### config.mk
export PLATFORM = ihp-sg13g2
export DESIGN_NAME = ctrl_pipe
export DESIGN_NICKNAME = d
export VERILOG_FILES = /design/src/rtl/ctrl_pkg.sv /design/src/rtl/ctrl_pipe_decode.sv /design/src/rtl/ctrl_pipe.sv
export SDC_FILE = /design/constraint.sdc
export NUM_CORES = 1
export LEC_CHECK = 0
export BUFFER_PORTS_ARGS = -buffer_cell sg13g2_buf_2
export CORE_AREA = 25 25 112 115
export CTS_BUF_LIST = sg13g2_buf_8
export DETAILED_ROUTE_END_ITERATION = 10
export DIE_AREA = 0 0 137 140
export PLACE_DENSITY = 0.74
export SETUP_SLACK_MARGIN = 0.1
export SYNTH_ARGS = -nofsm -noshare
export SYNTH_HDL_FRONTEND = slang
export SYNTH_HIERARCHICAL = 1
export SYNTH_SLANG_ARGS = --single-unit
### constraint.sdc
create_clock -name i_clk -period 1 [get_ports i_clk]
set_clock_uncertainty 0.1 [all_clocks]
set_input_delay 0.05 -clock i_clk [delete_from_list [all_inputs] [get_ports i_clk]]
set_output_delay 0.05 -clock i_clk [all_outputs]
set_load 0.01 [all_outputs]
### src/rtl/ctrl_pkg.sv
// Shared types and constants for the WISC-SP13 pipelined control unit.
package ctrl_pkg;

    localparam int OPC_BITS   = 5;
    localparam int ALUOP_BITS = 4;

    // Opcodes, grouped the way the decoder treats them.
    localparam logic [4:0] OPC_HALT   = 5'b00000;
    localparam logic [4:0] OPC_NOP    = 5'b00001;
    localparam logic [4:0] OPC_ILL0   = 5'b00010;
    localparam logic [4:0] OPC_ILL1   = 5'b00011;
    localparam logic [4:0] OPC_J      = 5'b00100;
    localparam logic [4:0] OPC_JR     = 5'b00101;
    localparam logic [4:0] OPC_JAL    = 5'b00110;
    localparam logic [4:0] OPC_JALR   = 5'b00111;
    localparam logic [4:0] OPC_ADDI   = 5'b01000;
    localparam logic [4:0] OPC_SUBI   = 5'b01001;
    localparam logic [4:0] OPC_XORI   = 5'b01010;
    localparam logic [4:0] OPC_ANDNI  = 5'b01011;
    localparam logic [4:0] OPC_BEQZ   = 5'b01100;
    localparam logic [4:0] OPC_BNEZ   = 5'b01101;
    localparam logic [4:0] OPC_BLTZ   = 5'b01110;
    localparam logic [4:0] OPC_BGEZ   = 5'b01111;
    localparam logic [4:0] OPC_ST     = 5'b10000;
    localparam logic [4:0] OPC_LD     = 5'b10001;
    localparam logic [4:0] OPC_SLBI   = 5'b10010;
    localparam logic [4:0] OPC_STU    = 5'b10011;
    localparam logic [4:0] OPC_ROLI   = 5'b10100;
    localparam logic [4:0] OPC_SLLI   = 5'b10101;
    localparam logic [4:0] OPC_RORI   = 5'b10110;
    localparam logic [4:0] OPC_SRLI   = 5'b10111;
    localparam logic [4:0] OPC_LBI    = 5'b11000;
    localparam logic [4:0] OPC_BTR    = 5'b11001;
    localparam logic [4:0] OPC_RSHIFT = 5'b11010;
    localparam logic [4:0] OPC_RARITH = 5'b11011;
    localparam logic [4:0] OPC_SEQ    = 5'b11100;
    localparam logic [4:0] OPC_SLT    = 5'b11101;
    localparam logic [4:0] OPC_SLE    = 5'b11110;
    localparam logic [4:0] OPC_SCO    = 5'b11111;

    // Full control word carried in the X stage (17 fields).
    typedef struct packed {
        logic                  Halt;
        logic                  Jump;
        logic                  JumpR;
        logic                  Branch;
        logic                  RegWrite;
        logic [1:0]            RegDst;
        logic [ALUOP_BITS-1:0] AluOp;
        logic                  AluSrc;
        logic                  AluSrc2;
        logic                  AluSrc3;
        logic                  AluSpecSel2;
        logic [1:0]            AluSpecSel1;
        logic [1:0]            ImmSel;
        logic                  MemRead;
        logic                  MemWrite;
        logic                  MemToReg;
        logic                  SLBIExt;
    } ctrl_t;

    localparam ctrl_t CTRL_ZERO = '0;

    // Later stages only carry the fields still consumed downstream.
    typedef struct packed {
        logic       halt;
        logic       reg_write;
        logic [1:0] reg_dst;
        logic       mem_read;
        logic       mem_write;
        logic       mem_to_reg;
    } m_stage_t;

    typedef struct packed {
        logic       halt;
        logic       reg_write;
        logic [1:0] reg_dst;
        logic       mem_to_reg;
    } w_stage_t;

    localparam m_stage_t M_ZERO = '0;
    localparam w_stage_t W_ZERO = '0;

    function automatic m_stage_t to_m_stage(input ctrl_t c);
        m_stage_t m;
        m.halt       = c.Halt;
        m.reg_write  = c.RegWrite;
        m.reg_dst    = c.RegDst;
        m.mem_read   = c.MemRead;
        m.mem_write  = c.MemWrite;
        m.mem_to_reg = c.MemToReg;
        return m;
    endfunction

endpackage

### src/rtl/ctrl_pipe_decode.sv
// Combinational opcode decoder: opcode -> control word plus illegal flag.
import ctrl_pkg::*;

module ctrl_decode #(
    parameter int ILLEGAL_TRAP = 0,
    parameter int OPC_W        = 5
) (
    input  logic [OPC_W-1:0] i_opcode,
    output ctrl_t            o_ctrl,
    output logic             o_illegal
);

    // Decode table; every field not set by an opcode stays 0.
    always_comb begin
        o_ctrl    = CTRL_ZERO;
        o_illegal = 1'b0;
        case (i_opcode)
            OPC_HALT: o_ctrl.Halt = 1'b1;
            OPC_NOP: ;
            OPC_ILL0, OPC_ILL1: begin
                o_illegal   = 1'b1;
                o_ctrl.Halt = (ILLEGAL_TRAP != 0);
            end
            OPC_J:  o_ctrl.Jump = 1'b1;
            OPC_JR: begin
                o_ctrl.Jump  = 1'b1;
                o_ctrl.JumpR = 1'b1;
            end
            OPC_JAL, OPC_JALR: begin
                o_ctrl.Jump     = 1'b1;
                o_ctrl.JumpR    = i_opcode[0];
                o_ctrl.RegWrite = 1'b1;
                o_ctrl.RegDst   = 2'b11;
                o_ctrl.AluOp    = 4'b1110;
                o_ctrl.AluSrc2  = 1'b1;
                o_ctrl.AluSrc3  = 1'b1;
            end
            OPC_ADDI, OPC_SUBI, OPC_XORI, OPC_ANDNI: begin
                o_ctrl.RegWrite    = 1'b1;
                o_ctrl.AluSrc      = 1'b1;
                o_ctrl.AluOp       = 4'b0100;
                o_ctrl.AluSpecSel2 = 1'b1;
                o_ctrl.AluSpecSel1 = i_opcode[1:0];
                o_ctrl.ImmSel      = i_opcode[1] ? 2'b01 : 2'b10;
            end
            OPC_BEQZ, OPC_BNEZ, OPC_BLTZ, OPC_BGEZ: begin
                o_ctrl.Branch = 1'b1;
                o_ctrl.AluOp  = 4'b0110 + {2'b00, i_opcode[1:0]};
            end
            OPC_ST, OPC_LD, OPC_STU: begin
                o_ctrl.AluSrc      = 1'b1;
                o_ctrl.AluOp       = 4'b0100;
                o_ctrl.ImmSel      = 2'b10;
                o_ctrl.AluSpecSel2 = 1'b1;
                if (i_opcode == OPC_LD) begin
                    o_ctrl.MemRead  = 1'b1;
                    o_ctrl.MemToReg = 1'b1;
                    o_ctrl.RegWrite = 1'b1;
                end else begin
                    o_ctrl.MemWrite = 1'b1;
                end
                if (i_opcode == OPC_STU) begin
                    o_ctrl.RegWrite = 1'b1;
                    o_ctrl.RegDst   = 2'b01;
                end
            end
            OPC_SLBI: begin
                o_ctrl.RegDst   = 2'b01;
                o_ctrl.RegWrite = 1'b1;
                o_ctrl.AluSrc   = 1'b1;
                o_ctrl.AluOp    = 4'b0010;
                o_ctrl.SLBIExt  = 1'b1;
            end
            OPC_ROLI, OPC_SLLI, OPC_RORI, OPC_SRLI: begin
                o_ctrl.RegWrite    = 1'b1;
                o_ctrl.AluSrc      = 1'b1;
                o_ctrl.AluOp       = 4'b0101;
                o_ctrl.ImmSel      = 2'b11;
                o_ctrl.AluSpecSel2 = 1'b1;
                o_ctrl.AluSpecSel1 = i_opcode[1:0];
            end
            OPC_LBI: begin
                o_ctrl.RegDst   = 2'b01;
                o_ctrl.RegWrite = 1'b1;
                o_ctrl.AluSrc   = 1'b1;
                o_ctrl.AluOp    = 4'b0001;
            end
            OPC_BTR, OPC_RSHIFT, OPC_RARITH, OPC_SEQ, OPC_SLT, OPC_SLE, OPC_SCO: begin
                o_ctrl.RegDst   = 2'b10;
                o_ctrl.RegWrite = 1'b1;
                case (i_opcode)
                    OPC_BTR:    o_ctrl.AluOp = 4'b0011;
                    OPC_RSHIFT: o_ctrl.AluOp = 4'b0101;
                    OPC_RARITH: o_ctrl.AluOp = 4'b0100;
                    OPC_SEQ:    o_ctrl.AluOp = 4'b1011;
                    OPC_SLT:    o_ctrl.AluOp = 4'b1100;
                    OPC_SLE:    o_ctrl.AluOp = 4'b1101;
                    default:    o_ctrl.AluOp = 4'b1010;
                endcase
            end
            default: ;
        endcase
    end

endmodule

### src/rtl/ctrl_pipe.sv
// Control pipeline: decodes D and carries control through X, M and W,
// tracking sticky halt and illegal-opcode state.
//
// Stage protocol: each stage register pairs a valid bit with its payload.
// valid=1 means the payload is a live instruction; valid=0 is a bubble and
// its payload is held at 0. There is no ready: X accepts D only when
// d_valid & !stall & !flush & !halt_pending, while M and W always advance.
import ctrl_pkg::*;

module ctrl_pipe #(
    parameter int ILLEGAL_TRAP = 0,
    parameter int OPC_W        = 5,
    parameter int ALUOP_W      = 4
) (
    input  logic             i_clk,
    input  logic             i_rst,
    input  logic             i_d_valid,
    input  logic [OPC_W-1:0] i_d_opcode,
    input  logic             i_stall,
    input  logic             i_flush,
    output logic             o_x_valid,
    output logic             o_m_valid,
    output logic             o_w_valid,
    output ctrl_t            o_x_ctrl,
    output logic             o_m_MemRead,
    output logic             o_m_MemWrite,
    output logic             o_m_MemToReg,
    output logic             o_w_RegWrite,
    output logic [1:0]       o_w_RegDst,
    output logic             o_w_MemToReg,
    output logic             o_halt_pending,
    output logic             o_halted,
    output logic             o_illegal
);

    // Only the 5-bit opcode / 4-bit AluOp encoding exists.
    if (OPC_W != OPC_BITS || ALUOP_W != ALUOP_BITS) begin : g_bad_width
        $error("ctrl_pipe: OPC_W must be 5 and ALUOP_W must be 4");
    end

    ctrl_t    w_d_ctrl;
    logic     w_d_illegal;
    logic     w_cap;

    logic     r_x_valid;
    ctrl_t    r_x_ctrl;
    logic     r_m_valid;
    m_stage_t r_m;
    logic     r_w_valid;
    w_stage_t r_w;
    logic     r_halt_pending;
    logic     r_halted;
    logic     r_illegal;

    ctrl_decode #(
        .ILLEGAL_TRAP (ILLEGAL_TRAP),
        .OPC_W        (OPC_W)
    ) u_decode (
        .i_opcode  (i_d_opcode),
        .o_ctrl    (w_d_ctrl),
        .o_illegal (w_d_illegal)
    );

    // flush outranks stall; once a halt is in flight nothing younger enters.
    assign w_cap = i_d_valid & ~i_stall & ~i_flush & ~r_halt_pending;

    // X stage: capture the decoded word or insert a bubble.
    always_ff @(posedge i_clk or posedge i_rst) begin
        if (i_rst) begin
            r_x_valid <= 1'b0;
            r_x_ctrl  <= CTRL_ZERO;
        end else begin
            r_x_valid <= w_cap;
            r_x_ctrl  <= w_cap ? w_d_ctrl : CTRL_ZERO;
        end
    end

    // M and W stages: unconditional advance, never stalled or flushed.
    always_ff @(posedge i_clk or posedge i_rst) begin
        if (i_rst) begin
            r_m_valid <= 1'b0;
            r_m       <= M_ZERO;
            r_w_valid <= 1'b0;
            r_w       <= W_ZERO;
        end else begin
            r_m_valid <= r_x_valid;
            r_m       <= r_x_valid ? to_m_stage(r_x_ctrl) : M_ZERO;
            r_w_valid <= r_m_valid;
            r_w       <= r_m_valid ? '{halt: r_m.halt, reg_write: r_m.reg_write,
                                       reg_dst: r_m.reg_dst, mem_to_reg: r_m.mem_to_reg}
                                   : W_ZERO;
        end
    end

    // Sticky processor state: halt in flight, halted, illegal seen.
    always_ff @(posedge i_clk or posedge i_rst) begin
        if (i_rst) begin
            r_halt_pending <= 1'b0;
            r_halted       <= 1'b0;
            r_illegal      <= 1'b0;
        end else begin
            r_halt_pending <= r_halt_pending | (w_cap & w_d_ctrl.Halt);
            r_halted       <= r_halted | (r_w_valid & r_w.halt);
            r_illegal      <= r_illegal | (w_cap & w_d_illegal);
        end
    end

    // Outputs gated by their stage valid bit.
    always_comb begin
        o_x_valid      = r_x_valid;
        o_m_valid      = r_m_valid;
        o_w_valid      = r_w_valid;
        o_x_ctrl       = r_x_valid ? r_x_ctrl : CTRL_ZERO;
        o_m_MemRead    = r_m_valid & r_m.mem_read;
        o_m_MemWrite   = r_m_valid & r_m.mem_write;
        o_m_MemToReg   = r_m_valid & r_m.mem_to_reg;
        o_w_RegWrite   = r_w_valid & r_w.reg_write;
        o_w_RegDst     = r_w_valid ? r_w.reg_dst : 2'b00;
        o_w_MemToReg   = r_w_valid & r_w.mem_to_reg;
        o_halt_pending = r_halt_pending;
        o_halted       = r_halted;
        o_illegal      = r_illegal;
    end

endmodule

* Word-level counts from Yosys, hierarchy flattened *
Cells that the tools add are included.

operators by class
  add/sub/neg operators = 1
  equality and inequality tests = 30
  mux-type cells = 25
  bitwise operators = 17
  reductions and logical operators = 15

operators by type and width
  kind                   number
  $eq A5 B5 Y1 const B   16
  $mux W23               2
  $eq A5 B4 Y1 const B   8
  $pmux W4 S7            1
  $pmux W4 S6            1
  $eq A5 B3 Y1 const B   4
  $reduce_or A19 Y1      1
  $reduce_or A4 Y1       4
  $reduce_or A7 Y1       2
  $reduce_or A13 Y1      1
  $and A1 B1 Y1          11
  $reduce_or A11 Y1      1
  $eq A5 B2 Y1 const B   2
  $mux W1                9
  $mux W2                4
  $pmux W2 S4            1
  $reduce_or A8 Y1       1
  $mux W7                1
  $mux W3                2
  $pmux W2 S3            1
  $reduce_or A2 Y1       3
  $logic_not A5 Y1       1
  $mux W5                1
  $add A3 B2 Y4 const A  1
  4 further kinds        9

word-level totals
  register bits = 41
  input port bits = 10
  output and inout bits = 36
  word-level logic and storage cells = 121

* Logic depth before layout (Yosys ltp) *
Gate-level depths: netlist of run 1.

  depth after elaboration = 6
  mapped depth = 6
  mapped depth without buffers = 5

* Cells and area by module *
Netlist of run 1, hierarchy kept.

by module, submodules not included
  module       times used  cells each  area an instance (sq um)
  ctrl_pipe    1           111         2741.6
  ctrl_decode  1           76          743.8

* Worst setup path after synthesis of run 1 *
OpenSTA, ideal clock, no wires.

  kind = flip-flop to flip-flop
  from = register r_halt_pending (netlist: o_halt_pending)
  to = register r_x_ctrl[9] in the netlist's numbering
  setup time = 0.116 ns
  arrival = 0.579 ns
  setup slack = 0.205 ns
  stages on the path, launching flop included = 6
  cell sequence = dfrbpq_1 nor2_2 and2_2 buf_8 buf_16 and2_1

on the way
  cells in the longest elaborated chain, start to end = 3

ends and longest elaborated chain
  item                    line              source
  from (decl)             ctrl_pipe.sv:51   logic r_halt_pending;
  from (signal assigned)  ctrl_pipe.sv:102  r_halt_pending <= r_halt_pending | (w_cap & w_d_ctrl.Halt);
  $not A1 Y1              ctrl_pipe.sv:65   assign w_cap = i_d_valid & ~i_stall & ~i_flush & ~r_halt_pending;
  $and A1 B1 Y1           ctrl_pipe.sv:65
  $mux W23                ctrl_pipe.sv:74   r_x_ctrl <= w_cap ? w_d_ctrl : CTRL_ZERO;
  to (signal assigned)    ctrl_pipe.sv:74
  to (decl)               ctrl_pipe.sv:46   ctrl_t r_x_ctrl;

No other way between the ends.

==> run_results.csv, run 1 <==
group,metric,value,unit
power,powerDensity,868,mW/mm²
final_layout,drive_above_1_share,0.268,
routing,vias,1307,
hold_path,hp-class,"in -> reg",
synth,synth.distinct_cells,23,
routing,drcViolationCount,0,
grt,grt_remaining_overflow,0,
die,die_x,137,µm
clock_tree,clk_root_buffer_cell,"buf_8",
routing,drt_iter0_drc,93,
clock_tree,clk_latency,0.17,ns
power,p_int,3.02,mW
grt,grt_pass1_wl,8540,µm
setup_path,path_class,"reg -> out",
power,ir_drop,0.00414,V
grt,grt_pass1_vias,1354,
placement,placed_area,0.00381,mm²
clock_tree,htreeDepth,3,
synth,yosysTopAreaCellShare,0.576,
power,power_switching,0.532,mW
sta,finalCritPeriodShare,0.844,
clock_tree,cts_sinks,41,
setup_path,critPathArrivalTime,0.69,ns
setup_path,worstReg2RegStart,"o_halt_pending",
routing,wire_per_inst,21.4,µm
sta,max_freq,1190,MHz
die,io_pins,46,
setup_path,critical-path-max-stage-delay,0.22,ns
setup_path,cp_slowest_cell,"dfrbpq_2",
power,p_total,3.55,mW
final_layout,seq_area,0.00201,mm²
placement,place_congestion,0.487,
die,fp.coreArea,0.00751,mm²
setup_path,r2r_end,"o_illegal",
die,rows,23,
setup_path,rrSetupSlack,0.16,ns
synth,syn_nets,197,
placement,dp_cells,244,
status,status,"finished clean",
power,seq_power_share,0.639,
setup_path,cp-end-kind,"output port",
final_layout,syn2layout_area_growth,17.4,%
synth,syn_inst,187,
routing,dr.pass1.iters,4,
grt,antenna_found_initial,0,
die,start_util,0.464,
synth,synth.area.top_cells,"dfrbpq_1 (58%), and2_1 (15%), buf_8 (4.1%)",
final_layout,fillers,418,
synth,ys_ff_latch,41,
sta,worst_pin_slew,0.215,ns
routing,detail-route-antenna-nets,0,
power,p_comb_frac,0.054,
synth,syn_area,0.00349,mm²
power,power_frac_clock,0.307,
grt,grt_start_max_net_pins,9,
setup_path,cp_max_fo,8,
setup_path,startpoint_type,"flip-flop",
synth,synth_warnings,4,
final_layout,fin_nets,266,
placement,place_hpwl,4510,µm
sta,rsz0062_at_grt,"true",
setup_path,required,0.85,ns
setup_path,cpMostUsedCell,"buf_2",
sta,maxSlewViolCount,0,
sta,finalSetupViolations,0,
setup_path,ff2ff_path_depth,4,
sta,final_hold_viol_count,0,
sta,relSlewSlack,0.914,
placement,numPortBuffers,45,
power,p_leak,238,nW
grt,grt_usage,0.0409,
die,die_area,0.0192,mm²
routing,vias_per_cell,5.01,
power,sw_frac_of_total,0.150,
final_layout,instances_no_fill,261,
flow_run,drv_cap,0,
synth,syn_area_per_cell,18.6,µm²
die,die_h,140,µm
sta,fin_tns_setup,0,ns
setup_path,worstPathCellList,"buf_2, and2_1, buf_2",
final_layout,multi_input_area,0.00119,mm²
setup_path,setup.worst_path.start,"o_x_valid",
sta,drv_fanout,0,
routing,wl,5580,µm
synth,yosysSeqAreaShare,0.576,
synth,yosys.area.top_type,"dfrbpq_1",
clock_tree,clk_pin_slew,0.03,ns
sta,holdWs,0.0158,ns
clock_tree,cts_buffer_depth,2,
clock_tree,cts_buffers,9,
die,taps,0,
final_layout,design_area,0.00409,mm²
clock_tree,cts_setup_buffers,0,
sta,min_period,0.844,ns
final_layout,diodes,0,
setup_path,setup.worst_path.end,"o_x_ctrl[6]",
clock_tree,cts_tree,"done",
[worst max-delay path, delay by kind of cell, from the launching register on]
family        cells  cell delay, ns
simple gates      1            0.10
flops             1            0.22
buf+inv           2            0.21
[state kept, by name (all words and copies together), names as in the netlist]
signal and count:
o_w_valid 1, r_x_ctrl 23, o_illegal 1, r_w 5
o_x_valid 1, o_m_valid 1, r_m 7, o_halted 1
o_halt_pending 1
[power groups by stage]
stage               logic [mW]  clock network, mW  registers, mW
floorplan                0.145                  0           2.29
global placement         0.187                  0           2.29
detailed placement       0.189                  0           2.29
CTS                      0.193               1.12           2.27
global route             0.215               1.18           2.27
finish                   0.191               1.09           2.27
[placed cells by master (no fill, tap or decap), types with 3 or more instances in the layout]
cell | synthesis | final
nor2_2 | 3 | 3
dfrbpq_1 | 41 | 40
nand2_1 | 8 | 8
and2_1 | 59 | 59
buf_8 | 6 | 9
nor2b_1 | 5 | 5
nor3_1 | 3 | 3
nand2b_1 | 8 | 8
buf_2 | 0 | 50
inv_1 | 4 | 10
nor2_1 | 11 | 11
buf_1 | 4 | 18
a21o_1 | 5 | 5
o21ai_1 | 14 | 14
a21oi_1 | 4 | 4
[how the worst min path moves through the flow]
stage	start	to	cells after the start
after detailed placement	r_m[5]	r_w[3]	1
after floorplan	i_stall	o_halt_pending	2
after global placement	r_m[5]	r_w[3]	1
after global routing	i_flush	o_halt_pending	3
final	i_flush	o_halt_pending	3
after CTS	i_flush	o_halt_pending	3
[repair_timing]
item | 4_1_cts | 5_1_grt
hold buffers | 1 | 0
gates resized for setup | 4 | 2
setup endpoints to repair | 16 | 9
hold endpoints to repair | 1 | 0
[cell usage after synthesis, drive strengths merged]
master / number
buf: 12
or2: 1
a21oi: 4
inv: 5
and3: 1
nand2: 8
nor3: 3
nor2b: 7
a21o: 5
and2: 60
nand2b: 9
o21ai: 14
a22oi: 2
dfrbpq: 41
nor2: 14
a221oi: 1
[kinds of logic (layout without fill, tap and decap cells)]
family	Yosys count	after routing	share of synthesized area
DFF	41	41	0.576
and+or+nand+nor	103	103	0.265
AOI/OAI and AO/OA	26	26	0.0755
buffers and inverters	17	91	0.0833
[final cells by class]
cell class | count | area share
inverters | 5 | 0.00754
flip-flops and latches | 41 | 0.491
repair buffers | 70 | 0.150
clock inverters | 7 | 0.00931
clock buffers | 9 | 0.0519
multi-input cells | 129 | 0.290
[layer usage]
| metal | GRT usage | wire (µm) | up-vias | share of wire |
|---|---|---|---|---|
| Metal1 | - | - | 769 | - |
| Metal2 | 0.118 | 3510 | 530 | 0.63 |
| Metal3 | 0.0536 | 2060 | 8 | 0.37 |
| Metal4 | 0 | 10 | 0 | 0.0018 |
| Metal5 | 0 | 0 | - | 0 |
[stage by stage]
stage / util / setup slack [ns]
3_3_place_gp: 0.507 / 0.0884
2_1_floorplan: - / 0.205
4_1_cts: 0.544 / 0.119
3_5_place_dp: 0.507 / 0.0917
5_1_grt: 0.545 / 0.0920
6_report: 0.545 / 0.156
No activity file was read; power rests on OpenSTA's default activity.
==> inputs of run 2 (changes only) <==
- PLACE_DENSITY: 0.74 -> 0.71
- clock period: 1 -> 0.8 ns (I/O delays scaled with it)
==> run_results.csv, run 2 (synthesized netlist as in run 1, its figures left out) <==
group,metric,value,unit
power,p_int,3.83,mW
sta,rsz0062_at_grt,"true",
sta,min_period,0.833,ns
clock_tree,cts_tree,"done",
placement,place_hpwl,4770,µm
status,status,"complete, but fails checks",
setup_path,cp_max_fo,6,
sta,relSlewSlack,0.915,
sta,fin_tns_setup,-0.177,ns
routing,vias,1466,
final_layout,mostFrequentLayoutCell,"and2_1",
final_layout,largestRegisters,"r_x_ctrl x23, r_m x7, r_w x5",
power,p_leak,223,nW
flow_run,drv_cap,0,
placement,numPortBuffers,45,
power,p_total,4.52,mW
hold_path,hp-class,"in -> reg",
setup_path,worstReg2RegStart,"o_halt_pending",
routing,wl_metal2,3620,µm
final_layout,fin_nets,298,
grt,grt_pass1_wl,9660,µm
routing,top_layer,"Metal4",
power,p_comb_frac,0.068,
setup_path,setup.worst_path.start,"o_x_valid",
hold_path,worstHoldStart,"i_stall",
grt,grt_start_max_net_pins,9,
routing,vias_per_cell,5.00,
routing,drcViolationCount,0,
routing,drt_iter0_drc,101,
grt,antenna_found_initial,0,
clock_tree,clk_pin_slew,0.03,ns
final_layout,instances_no_fill,293,
routing,routed-wl-metal4,158,µm
final_layout,mostFrequentLayoutCells,"and2_1 (59), buf_2 (53), buf_1 (39), dfrbpq_1 (37), buf_8 (17)",
clock_tree,htreeDepth,3,
final_layout,syn2layout_area_growth,29.1,%
die,die_x,137,µm
final_layout,largest_reg_flops,23,
die,fp.coreArea,0.00751,mm²
sta,finalSetupViolations,24,
routing,wl,6000,µm
die,die_h,140,µm
sta,layout_setup_ws,-0.0330,ns
placement,place_congestion,0.497,
clock_tree,cts_buffer_depth,2,
setup_path,path_class,"reg -> out",
clock_tree,cts_buffers,9,
setup_path,cp-end-kind,"output port",
grt,grt_pass1_vias,1501,
final_layout,drive_above_1_share,0.294,
setup_path,critPathArrivalTime,0.69,ns
grt,grt_remaining_overflow,0,
die,rows,23,
grt,grt_usage,0.0445,
final_layout,regMostFlops,"r_x_ctrl",
sta,max_freq,1200,MHz
placement,place_ws,-0.0654,ns
power,powerDensity,1000,mW/mm²
clock_tree,clk_root_buffer_cell,"buf_8",
power,sw_frac_of_total,0.151,
die,die_area,0.0192,mm²
power,ir_drop,0.00552,V
power,seq_power_share,0.629,
power,power_frac_clock,0.303,
sta,finalCritPeriodShare,1.04,
setup_path,startpoint_type,"flip-flop",
final_layout,fin_util,0.599,
die,start_util,0.464,
status,violations,"setup timing",
sta,worst_pin_slew,0.214,ns
routing,detail-route-antenna-nets,0,
routing,wire_per_inst,20.5,µm
sta,final_hold_viol_count,0,
final_layout,diodes,0,
clock_tree,clk_latency,0.17,ns
power,power_switching,0.684,mW
die,io_pins,46,
clock_tree,cts_sinks,41,
routing,wl_metal3,2220,µm
setup_path,required,0.66,ns
routing,dr.pass1.iters,4,
die,taps,0,
sta,maxSlewViolCount,0,
placement,dp_cells,270,
sta,drv_fanout,0,
-- run 2: changes by cell type in the layout (fill, tap and decap cells not counted), moves of 3 or more --
cell / delta
buf_1: +21
dfrbpq_2: +3
buf_8: +8
buf_2: +3
dfrbpq_1: -3
-- run 2: path summary, 6_finish.rpt --
kind	to	slack (ns)	depth (start not counted)
setup / recovery	o_x_ctrl[17]	-0.03	3
hold / removal	o_halt_pending	0.004	3
setup reg to reg	r_x_ctrl[9]	-0.01	5
hold reg to reg	r_w[3]	0.15	1
max in group asynchronous	r_x_ctrl[5]	0.27	3
min in group asynchronous	r_m[4]	0.05	2
-- run 2: layout make-up --
class | count | area (µm²)
clock buffer | 9 | 212
clock inverter | 7 | 38.1
fill | 393 | 3010
inverter | 5 | 30.8
multi-input combinational | 129 | 1190
sequential | 41 | 2020
timing repair buffer | 102 | 1010
-- run 2: per-stage QoR --
step	cell area [µm²]	hold WS (ns)
floorplan	3540	0.0897
global placement	4130	0.129
finish	4500	0.00386
detailed placement	4130	0.135
global route	4500	0.00333
CTS	4490	-0.00945
-- run 2: repair_timing --
item | 4_1_cts | 5_1_grt
setup buffers | 6 | 1
pin swaps | 2 | 3
resized for setup | 9 | 2
setup endpoints to repair | 56 | 57
hold endpoints to repair | 1 | 0
-- run 2: power groups by stage --
stage	Sequential (mW)	Combinational [mW]	Clock, mW
after floorplan	2.86	0.191	0
after global placement	2.86	0.289	0
after detailed placement	2.86	0.294	0
after CTS	2.84	0.309	1.39
after global routing	2.84	0.344	1.49
final	2.84	0.309	1.37
-- run 2: critical path, stage by stage (launching register included) --
cell and delay, ns:
dfrbpq_2 0.23, buf_2 0.10, and2_1 0.10, buf_2 0.09
-- run 2: per-layer routing --
layer,up-vias,track usage
Metal4,0,0
Metal2,612,0.123
Metal3,25,0.0624
Metal1,829,-
Metal5,-,0
==> inputs of run 3 (changes only) <==
- CTS_BUF_LIST: sg13g2_buf_8 -> sg13g2_buf_16
==> run_results.csv, run 3 (synthesized netlist as in run 1, its figures left out) <==
group,metric,value,unit
sta,rsz0062_at_grt,"true",
final_layout,mostFrequentLayoutCells,"and2_1 (59), buf_2 (51), buf_1 (39), dfrbpq_1 (37), o21ai_1 (14)",
setup_path,required,0.66,ns
setup_path,cp_top_family,"flip-flops",
routing,detail-route-antenna-nets,0,
power,power_frac_clock,0.419,
hold_path,holdPathStages,3,
final_layout,largestRegisters,"r_x_ctrl x23, r_m x7, r_w x5",
clock_tree,clk_latency,0.16,ns
power,powerDensity,1150,mW/mm²
sta,final_hold_viol_count,0,
sta,drv_fanout,0,
final_layout,design_area,0.00471,mm²
final_layout,largest_reg_flops,23,
setup_path,startpoint_type,"flip-flop",
die,start_util,0.464,
setup_path,cp_slowest_cell,"dfrbpq_2",
routing,wl_metal3,2230,µm
die,fp.coreArea,0.00751,mm²
final_layout,seq_area,0.00202,mm²
setup_path,ff2ff_path_depth,5,
placement,place_ws,-0.0654,ns
status,violations,"setup timing",
routing,drt_iter0_drc,113,
final_layout,regMostFlops,"r_x_ctrl",
setup_path,critPathArrivalTime,0.67,ns
final_layout,diodes,0,
power,p_int,4.65,mW
grt,grt_pass1_wl,9670,µm
setup_path,cp_max_fo,6,
sta,holdWs,0.0152,ns
grt,grt_usage,0.0448,
die,die_x,137,µm
sta,max_freq,1240,MHz
setup_path,worstPathCellList,"buf_2, and2_1, buf_2",
power,p_comb_frac,0.057,
clock_tree,clk_root_buffer_cell,"buf_16",
final_layout,instances_no_fill,293,
final_layout,fillers,370,
sta,relSlewSlack,0.915,
routing,vias,1447,
routing,wl_metal2,3720,µm
grt,antenna_found_initial,0,
clock_tree,cts_buffer_depth,2,
routing,wire_per_inst,20.6,µm
grt,grt_pass1_vias,1500,
sta,min_period,0.810,ns
sta,maxSlewViolCount,0,
final_layout,multi_input_area,0.00119,mm²
placement,place_congestion,0.497,
setup_path,cp-end-kind,"output port",
die,die_h,140,µm
flow_run,drv_cap,0,
grt,grt_start_max_net_pins,9,
power,ir_drop,0.00679,V
placement,numPortBuffers,45,
clock_tree,cts_sinks,41,
placement,place_hpwl,4770,µm
power,seq_power_share,0.523,
setup_path,worstSetupPathDepth,3,
setup_path,critical-path-max-stage-delay,0.22,ns
clock_tree,clk_pin_slew,0.02,ns
routing,vias_per_cell,4.94,
clock_tree,cts_buffers,9,
routing,dr.pass1.iters,4,
die,die_area,0.0192,mm²
status,status,"complete, but fails checks",
die,taps,0,
clock_tree,cts_tree,"done",
routing,wl,6020,µm
power,p_leak,217,nW
setup_path,critPathBufInv,2,
die,io_pins,46,
final_layout,syn2layout_area_growth,35.1,%
final_layout,mostFrequentLayoutCell,"and2_1",
setup_path,cpMostUsedCell,"buf_2",
placement,placed_area,0.00413,mm²
hold_path,hp-class,"in -> reg",
final_layout,fin_nets,298,
routing,routed-wl-metal4,79,µm
sta,finalCritPeriodShare,1.01,
power,p_total,5.44,mW
power,power_switching,0.791,mW
placement,dp_cells,270,
routing,drcViolationCount,0,
setup_path,path_class,"reg -> out",
sta,worst_pin_slew,0.212,ns
clock_tree,htreeDepth,3,
power,sw_frac_of_total,0.146,
grt,grt_remaining_overflow,0,
sta,finalSetupViolations,9,
die,rows,23,
final_layout,drive_above_1_share,0.297,
sta,layout_setup_ws,-0.00963,ns
## run 3: cell types whose count changed in the layout (fill, tap and decap cells not counted)
cell	change
buf_16	+9
buf_2	-2
buf_4	+2
buf_8	-9
nor2b_1	-1
nor2b_2	+1
## run 3: final timing paths
| path | startpoint | endpoint | slack (ns) |
|---|---|---|---|
| setup / recovery | o_x_valid | o_x_ctrl[17] | -0.01 |
| hold reg to reg | r_m[5] | r_w[3] | 0.16 |
| hold / removal | i_stall | o_halt_pending | 0.02 |
| min in group asynchronous | i_rst | r_x_ctrl[9] | 0.06 |
| setup reg to reg | o_halt_pending | r_x_ctrl[9] | -0.01 |
| max in group asynchronous | i_rst | r_x_ctrl[8] | 0.26 |
## run 3: what timing repair did
action / in CTS / in global routing
hold buffers: 0 / 0
setup buffers: 6 / 1
gates resized for setup: 8 / 5
pin swaps: 2 / 3
setup endpoints to repair: 56 / 57
endpoints found under the hold margin: 0 / 0
## run 3: per-stage QoR
step | util | setup TNS (ns)
after floorplan | - | 0
after global placement | 0.550 | -0.380
after detailed placement | 0.550 | -0.629
after CTS | 0.623 | -0.187
after global routing | 0.627 | -1.28
final | 0.627 | -0.0372
## run 3: power groups by stage
stage	registers [mW]	logic [mW]	clock network, mW
after floorplan	2.86	0.191	0
after CTS	2.84	0.310	2.31
after global routing	2.85	0.347	2.41
final	2.85	0.312	2.28
after detailed placement	2.86	0.294	0
after global placement	2.86	0.289	0
## run 3: cell type report
| cell class | instances | share of cell area |
|---|---|---|
| Sequential cell | 41 | 0.428 |
| Inverter | 5 | 0.00655 |
| Timing Repair Buffer | 102 | 0.217 |
| Multi-Input combinational cell | 129 | 0.253 |
| Clock inverter | 7 | 0.00809 |
| Clock buffer | 9 | 0.0867 |
## run 3: layer usage
metal / share of wire / track usage
Metal5: 0 / 0
Metal2: 0.62 / 0.123
Metal4: 0.013 / 0
Metal3: 0.37 / 0.0635
## run 3: worst register-to-register path: cells and delay by family, from the launching register on
family | cells | stage delay, ns
buffers and inverters | 2 | 0.16
flip-flops | 1 | 0.18
AND/OR/NAND/NOR | 3 | 0.25
